File: config.mk
export PLATFORM = asap7
export DESIGN_NAME = cam_capture_ctrl
export DESIGN_NICKNAME = d
export VERILOG_FILES = /design/src/rtl/cam_capture_ctrl.sv
export SDC_FILE = /design/constraint.sdc
export NUM_CORES = 1
export LEC_CHECK = 0
export BUFFER_PORTS_ARGS = -buffer_cell BUFx3_ASAP7_75t_R
export CAP_MARGIN = 20
export CELL_PAD_IN_SITES_DETAIL_PLACEMENT = 0
export CELL_PAD_IN_SITES_GLOBAL_PLACEMENT = 1
export CORE_MARGIN = 1.5
export CORE_UTILIZATION = 45
export CORNER = BC
export DETAILED_ROUTE_END_ITERATION = 6
export PLACE_DENSITY_LB_ADDON = 0.1
export SLEW_MARGIN = 20
export SYNTH_ARGS = -nofsm -noshare
export SYNTH_HDL_FRONTEND = slang
export SYNTH_SLANG_ARGS = --single-unit
export TNS_END_PERCENT = 50
File: constraint.sdc
# times in ps, capacitances in fF
create_clock -name cam_clk -period 1085 [get_ports cam_clk]
set_clock_uncertainty 20 [all_clocks]
set_input_delay 108.5 -clock cam_clk [delete_from_list [all_inputs] [get_ports cam_clk]]
set_output_delay 108.5 -clock cam_clk [all_outputs]
set_load 10 [all_outputs]
File: src/rtl/cam_capture_ctrl.sv
// cam_capture_ctrl
//   Captures camera frames from an 8-bit RGB444 byte bus (two bytes per pixel)
//   into a frame buffer. Arms on request, aligns to the next frame start,
//   packs byte pairs into 12-bit pixels and writes them line by line. Also
//   reports frame completion, line/frame geometry errors and a frame count.
//
// Ports
//   cam_clk      pixel-byte clock, rising edge
//   rstn         asynchronous active-low reset
//   cam_vsync    camera VSYNC, high = vertical blanking
//   cam_href     camera HREF, high = valid bytes
//   cam_data     camera byte bus
//   arm          pulse: request capture (ignored while busy)
//   continuous   1 = capture frames until stop, 0 = single frame
//   stop         pulse: end (continuous) or abort (single) capture
//   err_clr      pulse: clear sticky error flags
//   wr_en        frame-buffer write strobe
//   wr_addr      frame-buffer address
//   wr_data      pixel {R[3:0],G[3:0],B[3:0]}
//   busy         high in any state except IDLE
//   frame_done   one-cycle pulse per completed frame
//   frame_cnt    completed frames since reset (wraps)
//   last_lines   HREF lines counted in the last completed frame
//   err_line     sticky: line ended with wrong pixel count or half a pixel
//   err_frame    sticky: frame ended with wrong line count
//
// state      | meaning
// -----------+--------------------------------------------------------
// IDLE       | not capturing, waiting for arm
// WAIT_VS    | armed, waiting for VSYNC high (blanking)
// WAIT_START | in blanking, waiting for VSYNC falling edge
// CAPTURE    | capturing lines until VSYNC rises again

module cam_capture_ctrl #(
    parameter int H_PIX   = 640,
    parameter int V_LINES = 480,
    parameter int ADDR_W  = 19
) (
    input  logic              cam_clk,
    input  logic              rstn,
    input  logic              cam_vsync,
    input  logic              cam_href,
    input  logic [7:0]        cam_data,
    input  logic              arm,
    input  logic              continuous,
    input  logic              stop,
    input  logic              err_clr,
    output logic              wr_en,
    output logic [ADDR_W-1:0] wr_addr,
    output logic [11:0]       wr_data,
    output logic              busy,
    output logic              frame_done,
    output logic [15:0]       frame_cnt,
    output logic [9:0]        last_lines,
    output logic              err_line,
    output logic              err_frame
);

    // Pixel counter keeps counting past H_PIX (clipped pixels) and saturates.
    localparam int                PW        = $clog2(H_PIX + 1) + 1;
    localparam logic [PW-1:0]     H_PIX_P   = PW'(H_PIX);
    localparam logic [PW-1:0]     PIX_MAX   = '1;
    localparam logic [9:0]        V_LINES_L = 10'(V_LINES);
    localparam logic [9:0]        LINE_MAX  = 10'h3FF;
    localparam logic [ADDR_W-1:0] H_STEP    = ADDR_W'(H_PIX);

    typedef enum logic [1:0] {
        IDLE       = 2'd0,
        WAIT_VS    = 2'd1,
        WAIT_START = 2'd2,
        CAPTURE    = 2'd3
    } state_t;

    state_t state, state_nxt;

    logic              vs_q, vs_q2;
    logic              hr_q, hr_q2;
    logic [7:0]        d_q;
    logic              vs_rise, vs_fall, hr_fall;

    logic              phase;
    logic [3:0]        r_nib;
    logic [PW-1:0]     pix_cnt;
    logic [9:0]        line_cnt;
    logic [ADDR_W-1:0] line_base;
    logic              stop_seen;

    logic              take_byte;
    logic              line_end;
    logic              frame_end;
    logic              start_frame;
    logic [9:0]        line_cnt_inc;
    logic [9:0]        line_cnt_end;
    logic              pix_ok;
    logic              line_bad;

    always_ff @(posedge cam_clk or negedge rstn) begin
        if (!rstn) begin
            vs_q  <= 1'b0;
            vs_q2 <= 1'b0;
            hr_q  <= 1'b0;
            hr_q2 <= 1'b0;
            d_q   <= 8'h00;
        end else begin
            vs_q  <= cam_vsync;
            vs_q2 <= vs_q;
            hr_q  <= cam_href;
            hr_q2 <= hr_q;
            d_q   <= cam_data;
        end
    end

    assign vs_rise = vs_q & ~vs_q2;
    assign vs_fall = ~vs_q & vs_q2;
    assign hr_fall = ~hr_q & hr_q2;

    always_ff @(posedge cam_clk or negedge rstn) begin
        if (!rstn) begin
            state <= IDLE;
        end else begin
            state <= state_nxt;
        end
    end

    always_comb begin
        state_nxt   = state;
        take_byte   = 1'b0;
        line_end    = 1'b0;
        frame_end   = 1'b0;
        start_frame = 1'b0;
        case (state)
            IDLE: begin
                if (arm) state_nxt = WAIT_VS;
            end
            WAIT_VS: begin
                if (stop)      state_nxt = IDLE;
                else if (vs_q) state_nxt = WAIT_START;
            end
            WAIT_START: begin
                if (stop) begin
                    state_nxt = IDLE;
                end else if (vs_fall) begin
                    state_nxt   = CAPTURE;
                    start_frame = 1'b1;
                end
            end
            CAPTURE: begin
                // A single-frame stop aborts at once: nothing else in this
                // cycle takes effect, which also drops any pending write.
                if (stop && !continuous) begin
                    state_nxt = IDLE;
                end else begin
                    // A line still open at frame end is closed in the same
                    // cycle; its last byte is not taken.
                    take_byte = hr_q & ~vs_rise;
                    line_end  = hr_fall | (vs_rise & hr_q);
                    if (vs_rise) begin
                        frame_end = 1'b1;
                        if (continuous && !stop_seen && !stop) state_nxt = WAIT_START;
                        else                                    state_nxt = IDLE;
                    end
                end
            end
            default: state_nxt = IDLE;
        endcase
    end

    assign busy         = (state != IDLE);
    assign line_cnt_inc = (line_cnt == LINE_MAX) ? line_cnt : line_cnt + 10'd1;
    assign line_cnt_end = line_end ? line_cnt_inc : line_cnt;
    assign pix_ok       = (pix_cnt < H_PIX_P) && (line_cnt < V_LINES_L);
    assign line_bad     = (pix_cnt != H_PIX_P) || phase;

    always_ff @(posedge cam_clk or negedge rstn) begin
        if (!rstn) begin
            wr_en      <= 1'b0;
            wr_addr    <= '0;
            wr_data    <= 12'h000;
            frame_done <= 1'b0;
            frame_cnt  <= 16'h0000;
            last_lines <= 10'd0;
            err_line   <= 1'b0;
            err_frame  <= 1'b0;
            phase      <= 1'b0;
            r_nib      <= 4'h0;
            pix_cnt    <= '0;
            line_cnt   <= 10'd0;
            line_base  <= '0;
            stop_seen  <= 1'b0;
        end else begin
            wr_en      <= 1'b0;
            frame_done <= 1'b0;

            if (start_frame) begin
                phase     <= 1'b0;
                pix_cnt   <= '0;
                line_cnt  <= 10'd0;
                line_base <= '0;
            end

            if (take_byte) begin
                if (!phase) begin
                    r_nib <= d_q[3:0];
                    phase <= 1'b1;
                end else begin
                    phase <= 1'b0;
                    if (pix_cnt != PIX_MAX) pix_cnt <= pix_cnt + 1'b1;
                    if (pix_ok) begin
                        wr_en   <= 1'b1;
                        wr_addr <= line_base + ADDR_W'(pix_cnt);
                        wr_data <= {r_nib, d_q};
                    end
                end
            end

            if (line_end) begin
                line_cnt <= line_cnt_inc;
                if (line_cnt < V_LINES_L) line_base <= line_base + H_STEP;
                pix_cnt  <= '0;
                phase    <= 1'b0;
            end

            if (frame_end) begin
                last_lines <= line_cnt_end;
                frame_done <= 1'b1;
                frame_cnt  <= frame_cnt + 16'd1;
            end

            // Setting wins over a simultaneous clear.
            err_line  <= (err_line & ~err_clr) | (line_end & line_bad);
            err_frame <= (err_frame & ~err_clr) | (frame_end & (line_cnt_end != V_LINES_L));

            if (state == IDLE)                 stop_seen <= 1'b0;
            else if (state == CAPTURE && stop) stop_seen <= 1'b1;
        end
    end

endmodule

==> flow_summary.json, run 1 <==
{
  "status": "finished, final reports clean",
  "dp.cells": 904,
  "async_reset_ff_share_pct": 100.0,
  "wl_m2_um": 664,
  "firstDrtPassIters": 4,
  "wl_m4_um": 129,
  "grt_pass1_wl_um": 2766,
  "setup_tns_ps": 0,
  "cp_data_required_time_ps": 1112,
  "die_y_um": 17.36,
  "dieArea_um2": 301.4,
  "antenna_left": 0,
  "clk_pin_slew_ps": 12,
  "ys_ff_latch": 121,
  "routedWlPerCell_um": 1.768,
  "path_cells": "OR2x2 -> AO21x2 -> AO21x1 -> OR3x1 -> OR3x1 -> OR3x1 -> NAND2x1 -> AND3x1",
  "cts-root-buf": "BUFx4",
  "grt.total_usage_pct": 6.894,
  "path_buf_inv": 0,
  "power.leakage_nw": 57.16,
  "critPathTopFamily": "simple AND/OR/NAND/NOR gates",
  "fillers": 1118,
  "yosysTopAreaCell": "DFFASRHQNx1",
  "cts_buffer_depth": 2,
  "min_period_ps": 391.5,
  "cap_viol_max_count": 0,
  "crit_cells": 8,
  "synth_area_leaders": "DFFASRHQNx1, OA21x2, INVx1",
  "wl_m3_um": 816,
  "slowest_stage": "AO21x1",
  "fmax_mhz": 2554,
  "fin_nets": 836,
  "io_pins": 78,
  "cts_resized": 0,
  "start_util_pct": 46.20,
  "vdd.ir_drop.worst_uv": 1683,
  "final_hold_viol_count": 0,
  "worst_pin_slew_ps": 204.6,
  "r2r_end": "line_base[14]$_DFF_PN0_",
  "postCtsHoldBufs": 0,
  "postSynthAreaPerCell_um2": 0.1457,
  "syn_area_um2": 92.83,
  "grt_max_degree": 70,
  "grt_pass1_vias": 5713,
  "via_count": 6025,
  "cts-buffers-inserted": 17,
  "critical_path.endpoint": "line_base[14]$_DFF_PN0_",
  "antenna_cells": 0,
  "rsz0062_at_grt": "false",
  "yosysSeqAreaShare_pct": 49.41,
  "reg2reg_depth": 8,
  "gr-total-overflow": 0,
  "cts_setup_buffers": 0,
  "core_area_um2": 200.9,
  "layout-drive-gt1-share_pct": 32.57,
  "fin_ws_ps": 693.5,
  "crit_path_start_kind": "register",
  "hp-class": "reg -> reg",
  "yosys.area.top_type_share_pct": 49.41,
  "critical_path_class": "reg -> reg",
  "regToRegSetupSlack_ps": 693,
  "synth-main-ff-cell": "DFFASRHQNx1",
  "clkSinkCount": 121,
  "worstPathMaxFanout": 32,
  "slowest_delay_ps": 80,
  "crit_path_end_kind": "register",
  "viasPerCell": 6.437,
  "reg2reg_from": "state[0]$_DFFE_PN0P_",
  "routed_wl_um": 1655,
  "die_w_um": 17.36,
  "crit_start": "state[0]$_DFFE_PN0P_",
  "clk_latency_ps": 62,
  "drc": 0,
  "path_common_cell": "OR3x1",
  "power_density_nw_per_um2": 7110,
  "cts_max_level": 4,
  "cts_tree": "built",
  "relSlewSlack_pct": 36.07,
  "dp_hpwl_um": 1194,
  "placed_cell_area_um2": 105.3,
  "synthToLayoutAreaGrowth_pct": 18.80,
  "first_iter_violations": 135,
  "pre_cts_slack_ps": 655.7,
  "fp-row-count": 52,
  "cp.arrival_ps": 418,
  "synthCells": 637,
  "instances_no_fill": 936,
  "setup_viol": 0,
  "design_area_um2": 110.3,
  "yosys_warnings": 1,
  "gp_congestion": 0.5416,
  "synth_cell_types": 37,
  "drv_slew": 0,
  "fin_util_pct": 54.89,
  "fin_crit_sh_pct": 36.09,
  "numPortBuffers": 77
}
## synth_stat cells, types with 2 or more instances
cell         count
AND2x2          29
AND3x1          20
AND4x1           6
AND5x1           5
AO21x1          45
AO221x1          4
AOI211x1         2
AOI21x1         10
BUFx2           34
BUFx6f           2
DFFASRHQNx1    121
INVx1          101
MAJx2           11
NAND2x1         34
NOR2x1          28
OA211x2          9
OA21x2          48
OA22x2           2
OAI21x1         15
OAI22x1          7
OR2x2           21
OR3x1           27
OR4x1            7
OR4x2            2
OR5x1            4
XNOR2x2         26
XOR2x2           7
## through the flow
step,hold slack [ps],power [mW]
after floorplan,16.02,0.5412
after global placement,17.59,0.6006
after detailed placement,18.44,0.6030
after CTS,18.86,0.7894
after global routing,20.05,0.8095
final,18.94,0.7841
## routing by layer
metal / vias to the layer above / global-route usage [%]
M4: 65 / 2.921
M3: 239 / 13.42
M1: 2324 / -
M6: 0 / 0
M7: - / 0
M2: 3395 / 15.54
M5: 2 / 1.960
## worst reg2reg max path, stage delays in order (launching register included)
cell and delay (ps):
DFFASRHQNx1 63, OR2x2 31, AO21x2 22, AO21x1 80, OR3x1 60, OR3x1 42
OR3x1 31, NAND2x1 9, AND3x1 19
## report_power, final
part           switching, mW  leakage, nW  internal, mW
registers             0.0533         13.7         0.215
logic                  0.193         38.9         0.137
clock network         0.0779         4.56         0.108
total                  0.324         57.2         0.460
## registers in the layout, indices dropped and copies added (netlist names), 2 cells and up
signal      cells
line_cnt       10
state           2
last_lines     10
d_q             8
pix_cnt        11
line_base      19
frame_cnt      16
wr_data        12
wr_addr        19
r_nib           4
## cell type report
| cell class | instances | area (um^2) | area share (%) |
|---|---|---|---|
| clock buffer | 20 | 3.951 | 3.583 |
| inverter | 101 | 4.418 | 4.006 |
| sequential | 121 | 45.87 | 41.59 |
| tap | 104 | 3.033 | 2.750 |
| tie | 121 | 5.293 | 4.799 |
| timing repair buffer | 79 | 6.911 | 6.267 |
| multi-input combinational | 378 | 39.73 | 36.03 |
| clock inverter | 12 | 1.079 | 0.9783 |
## cells by family after synthesis
family | synth area share, %
xor+xnor | 5.890
other cells | 0.04712
flops | 49.41
simple gates | 18.08
compound gates | 17.06
fa+ha+maj | 1.775
buf+inv | 7.743
## worst min-delay path by stage
stage	start	endpoint	slack, ps	depth (start not counted)
after floorplan	err_frame$_DFF_PN0_	err_frame$_DFF_PN0_	16	1
after global placement	err_frame$_DFF_PN0_	err_frame$_DFF_PN0_	18	1
after detailed placement	err_frame$_DFF_PN0_	err_frame$_DFF_PN0_	18	1
after CTS	err_frame$_DFF_PN0_	err_frame$_DFF_PN0_	19	1
after global routing	err_frame$_DFF_PN0_	err_frame$_DFF_PN0_	20	1
final	err_frame$_DFF_PN0_	err_frame$_DFF_PN0_	19	1
## cell usage in the layout (no fill, tap or decap), types with 6 or more instances in the layout
| cell | instances |
|---|---|
| AND2x2 | 29 |
| DFFASRHQNx1 | 121 |
| AO21x1 | 45 |
| BUFx10 | 16 |
| AND4x1 | 6 |
| NAND2x1 | 34 |
| OA21x2 | 48 |
| XOR2x2 | 7 |
| AND3x1 | 20 |
| MAJx2 | 11 |
| OR3x1 | 27 |
| OA211x2 | 9 |
| OAI22x1 | 7 |
| OR2x2 | 21 |
| OR4x1 | 7 |
| INVx1 | 101 |
| NOR2x1 | 28 |
| TIEHIx1 | 121 |
| AOI21x1 | 10 |
| XNOR2x2 | 26 |
| BUFx3 | 79 |
| OAI21x1 | 15 |
Power figures use the tool's default switching activity.
==> run 2, diff against run 1 <==
CORE_UTILIZATION = 43   (was 45)
clock period = 360 ps   (was 1085 ps; I/O delays follow)
==> run 2 against run 1 <==
- routed wire length is 8.0% higher
- sequential share of layout area shrank 2.4 points
- design area grew 6.0%
- die area increased by 3.8%
- worst hold slack worse by 17 ps
- non-clock buffer count increased by 82
- first-iteration DRC count is 7.4% lower
- critical path depth grew 3
- core utilization increased by 0.95 points
==> flow_summary.json, run 2 (synthesis gave the netlist of run 1 again) <==
{
  "placed_cell_area_um2": 106.9,
  "synthToLayoutAreaGrowth_pct": 25.98,
  "gr-total-overflow": 0,
  "grt.total_usage_pct": 7.002,
  "use_m2_pct": 16.18,
  "cts_setup_buffers": 0,
  "cts_resized": 0,
  "cts_buffer_depth": 2,
  "cts-root-buf": "BUFx4",
  "cell_internal_pwr_mw": 1.463,
  "fin_crit_sh_pct": 95.92,
  "crit_path_end_kind": "register",
  "finalPower_mw": 2.436,
  "status": "finished, final reports clean",
  "cts_tree": "built",
  "die_y_um": 17.69,
  "min_path_cells": 6,
  "power_frac_comb_pct": 43.6,
  "pre_cts_slack_ps": 17.69,
  "final_hold_viol_count": 0,
  "grt_max_degree": 58,
  "instances_no_fill": 1020,
  "worstHoldStart": "continuous",
  "grt_pass1_wl_um": 2928,
  "clkSinkCount": 121,
  "dp_hpwl_um": 1260,
  "dp.cells": 924,
  "vdd.ir_drop.worst_uv": 5932,
  "fin_util_pct": 55.84,
  "first_iter_violations": 125,
  "relSlewSlack_pct": 39.91,
  "cp_data_required_time_ps": 387,
  "routedWlPerCell_um": 1.752,
  "setup_tns_ps": 0,
  "min_period_ps": 345.3,
  "fp-row-count": 53,
  "gp_congestion": 0.5450,
  "layout-drive-gt1-share_pct": 38.62,
  "dieArea_um2": 313.0,
  "firstDrtPassIters": 3,
  "via_count": 6478,
  "fin_hold_ws_ps": 2.293,
  "design_area_um2": 116.9,
  "grtUsagem4_pct": 2.563,
  "use_m3_pct": 13.91,
  "antenna_cells": 0,
  "largestRegisters": "line_base x19, wr_addr x19, frame_cnt x16",
  "p_sw_share_pct": 39.96,
  "p_seq_share_pct": 32.1,
  "rsz0062_at_grt": "false",
  "worstPathMaxFanout": 7,
  "clk_pin_slew_ps": 11,
  "drv_slew": 0,
  "start_util_pct": 44.33,
  "fin_nets": 918,
  "numPortBuffers": 77,
  "reg2reg_depth": 11,
  "final_cell_mix": "DFFASRHQNx1, TIEHIx1, INVx1",
  "setup_viol": 0,
  "power_density_nw_per_um2": 20830,
  "cap_viol_max_count": 0,
  "cp.arrival_ps": 372,
  "p_clk_share_pct": 24.2,
  "antenna_left": 0,
  "fin_ws_ps": 14.68,
  "clk_latency_ps": 61,
  "regToRegSetupSlack_ps": 15,
  "core_area_um2": 209.4,
  "cts_max_level": 4,
  "r2r_end": "wr_addr[14]$_DFFE_PN0P_",
  "p_sw_mw": 0.9735,
  "hp-class": "in -> reg",
  "cts-buffers-inserted": 17,
  "io_pins": 78,
  "min_to": "phase$_DFFE_PN0P_",
  "power.leakage_nw": 62.51,
  "critical_path_class": "reg -> reg",
  "reg2reg_from": "line_base[0]$_DFFE_PN0P_",
  "crit_path_start_kind": "register",
  "viasPerCell": 6.351,
  "worst_pin_slew_ps": 192.3,
  "routed_wl_um": 1787,
  "drc": 0,
  "fmax_mhz": 2896,
  "die_w_um": 17.69,
  "grt_pass1_vias": 6119,
  "busiest_layer": "M2"
}
-- run 2: cell types whose count changed in the layout (fill, tap and decap cells not counted) --
cell / previous run / this run
BUFx12: 1 / 3
BUFx2: 0 / 65
BUFx3: 79 / 96
BUFx6f: 0 / 1
BUFx8: 2 / 3
INVx5: 5 / 1
-- run 2: final cells by class --
type	instances	area, um^2
inverter	101	4.418
tie	121	5.293
clock buffer	24	4.666
sequential	121	45.87
clock inverter	8	0.6707
multi-input combinational	378	39.73
fill	1118	92.47
timing repair buffer	161	13.21
tap	106	3.091
-- run 2: metal layers --
layer	up-vias	wire length, um	part of all wire [%]
M7	-	0	0
M2	3636	728	41
M4	59	133	7.4
M1	2489	-	-
M6	0	0	0
M5	0	35	2.0
M3	294	890	50
-- run 2: how the worst max path moves through the flow --
stage                                    to                startpoint  slack, ps  cells after the start
floorplan           wr_addr[14]$_DFFE_PN0P_      pix_cnt[0]$_DFF_PN0_          6                     13
finish              wr_addr[14]$_DFFE_PN0P_  line_base[0]$_DFFE_PN0P_         15                     11
global placement    wr_addr[14]$_DFFE_PN0P_  line_base[0]$_DFFE_PN0P_         19                     11
global route        wr_addr[14]$_DFFE_PN0P_  line_base[0]$_DFFE_PN0P_          7                     11
detailed placement  wr_addr[14]$_DFFE_PN0P_  line_base[0]$_DFFE_PN0P_         18                     11
CTS                 wr_addr[14]$_DFFE_PN0P_  line_base[0]$_DFFE_PN0P_         15                     11
-- run 2: what timing repair did --
action | CTS | global route
endpoints found under the setup margin | 0 | 0
endpoints found under the hold margin | 76 | 0
hold buffers | 64 | 0
-- run 2: critical path: stages, from the launching register on --
cell and delay [ps]:
DFFASRHQNx1 49, OR2x2 23, INVx1 10, FAx1 20, MAJx2 25, MAJx2 23, OR5x1 27, OA211x2 30
OA33x2 37, OR3x1 27, XOR2x2 26, AO21x1 13
-- run 2: power groups by stage --
stage	registers [mW]	logic (mW)	clock network [mW]
after floorplan	0.749	0.882	0
after global placement	0.790	1.04	0
after detailed placement	0.792	1.04	0
after CTS	0.784	1.07	0.598
after global routing	0.794	1.10	0.613
final	0.783	1.06	0.590
==> run 3, diff against run 2 <==
CELL_PAD_IN_SITES_DETAIL_PLACEMENT = default   (was 0)
CELL_PAD_IN_SITES_GLOBAL_PLACEMENT = default   (was 1)
CORE_UTILIZATION = 45   (was 43)
PLACE_DENSITY = 0.68   (was default)
PLACE_DENSITY_LB_ADDON = default   (was 0.1)
==> run 3 against run 2 <==
- the run now ends with negative hold slack unresolved
- non-clock buffer count shrank 6
- clock power up 6.8%
- total power up 1.7%
- global-route usage is 0.20 points higher
- core utilization rose by 2.3 points
- worst hold slack got worse by 5.8 ps
- register-to-register slack gained 9.7 ps
- via count is 0.39% higher
==> flow_summary.json, run 3 (synthesis gave the netlist of run 1 again) <==
{
  "dp_hpwl_um": 1221,
  "cts_max_level": 4,
  "fillers": 1020,
  "hp-class": "in -> async",
  "grt.total_usage_pct": 7.206,
  "power.leakage_nw": 62.42,
  "fmax_mhz": 2979,
  "worstPathMaxFanout": 3,
  "min_period_ps": 335.6,
  "reg2reg_from": "line_base[0]$_DFFE_PN0P_",
  "numPortBuffers": 77,
  "fp-row-count": 52,
  "firstDrtPassIters": 4,
  "clk_pin_slew_ps": 10,
  "crit_start": "line_base[0]$_DFFE_PN0P_",
  "grt_max_degree": 78,
  "setup_tns_ps": 0,
  "rsz0062_at_grt": "false",
  "critical_path_class": "reg -> reg",
  "start_util_pct": 46.20,
  "vdd.ir_drop.worst_uv": 5399,
  "routed_wl_um": 1754,
  "placed_cell_area_um2": 106.5,
  "synthToLayoutAreaGrowth_pct": 25.84,
  "final_cell_mix": "DFFASRHQNx1, TIEHIx1, INVx1",
  "drc": 0,
  "fin_crit_sh_pct": 93.23,
  "cts-root-buf": "BUFx4",
  "grt_pass1_wl_um": 2891,
  "violations": "negative hold slack",
  "power_density_nw_per_um2": 21210,
  "drv_slew": 0,
  "cap_viol_max_count": 0,
  "routedWlPerCell_um": 1.735,
  "clkSinkCount": 121,
  "clk_latency_ps": 64,
  "cts_resized": 0,
  "antenna_left": 0,
  "cp_data_required_time_ps": 386,
  "cts_tree": "built",
  "first_iter_violations": 169,
  "layout-drive-gt1-share_pct": 38.15,
  "grt_pass1_vias": 6043,
  "final_hold_viol_count": 4,
  "worst_pin_slew_ps": 150.3,
  "largestRegisters": "line_base x19, wr_addr x19, frame_cnt x16",
  "fin_nets": 912,
  "io_pins": 78,
  "via_count": 6503,
  "viasPerCell": 6.432,
  "design_area_um2": 116.8,
  "crit_path_start_kind": "register",
  "cts_buffer_depth": 2,
  "cp.arrival_ps": 362,
  "die_w_um": 17.36,
  "fin_hold_ws_ps": -3.488,
  "relSlewSlack_pct": 53.05,
  "antenna_cells": 0,
  "die_y_um": 17.36,
  "status": "finished with violations",
  "crit_path_end_kind": "register",
  "core_area_um2": 200.9,
  "dieArea_um2": 301.4,
  "setup_viol": 0,
  "gr-total-overflow": 0,
  "gp_congestion": 0.5435,
  "cts-buffers-inserted": 17
}
## run 3: worst max-delay path, stage by stage, from the launching register on
cell,delay [ps]
DFFASRHQNx1,49
OR2x2,23
INVx1,10
FAx1,20
MAJx2,25
MAJx2,23
OR5x1,27
OA211x2,30
OA33x2,30
OR3x1,25
XOR2x2,26
AO21x1,13
## run 3: routing by layer
metal / vias up / wire, um / track usage [%]
M4: 53 / 120 / 2.339
M3: 299 / 914 / 15.02
M6: 0 / 0 / 0
M1: 2477 / - / -
M5: 0 / 39 / 1.973
M2: 3674 / 680 / 15.79
M7: - / 0 / 0
## run 3: worst paths after layout
check / endpoint / slack (ps) / depth (start not counted)
worst min-delay path: pix_cnt[6]$_DFF_PN0_ / -3 / 4
max in group asynchronous: line_base[3]$_DFFE_PN0P_ / 264 / 4
worst min register to register: err_line$_DFF_PN0_ / 18 / 1
worst max-delay path: wr_addr[14]$_DFFE_PN0P_ / 24 / 11
worst max register to register: wr_addr[14]$_DFFE_PN0P_ / 24 / 11
min in group cam_clk: err_line$_DFF_PN0_ / 5 / 6
## run 3: repair_timing
action	in CTS	in global routing
hold buffers	63	0
endpoints found under the hold margin	59	0
setup buffers	0	0
endpoints found under the setup margin	0	0
## run 3: report_power, final
group / total, mW / switching (mW) / internal [mW] / leakage (nW)
Clock: 0.630 / 0.205 / 0.425 / 5.32
Combinational: 1.07 / 0.622 / 0.444 / 43.4
Sequential: 0.782 / 0.134 / 0.648 / 13.7
## run 3: stage by stage
| step | std cells | total power, mW | util (%) | setup slack (ps) | hold WS, ps |
|---|---|---|---|---|---|
| finish | 1011 | 2.478 | 58.14 | 24.37 | -3.488 |
| global route | 1011 | 2.548 | 58.14 | 16.67 | 1.568 |
| CTS | 1011 | 2.489 | 58.14 | 25.60 | 2.275 |
| detailed placement | 917 | 1.837 | 53.01 | 26.41 | 16.25 |
| global placement | 917 | 1.825 | 53.01 | 31.33 | 16.26 |
| floorplan | 757 | 1.631 | - | 6.213 | -0.9035 |
## run 3: cell type report
cell class	instances	area (um^2)	area share, %
clock buffers	28	5.482	4.693
inverters	101	4.418	3.782
tie cells	121	5.293	4.531
flip-flops and latches	121	45.87	39.27
multi-input cells	378	39.73	34.01
clock inverters	3	0.2333	0.1997
well taps	104	3.033	2.596
repair buffers	155	12.76	10.92
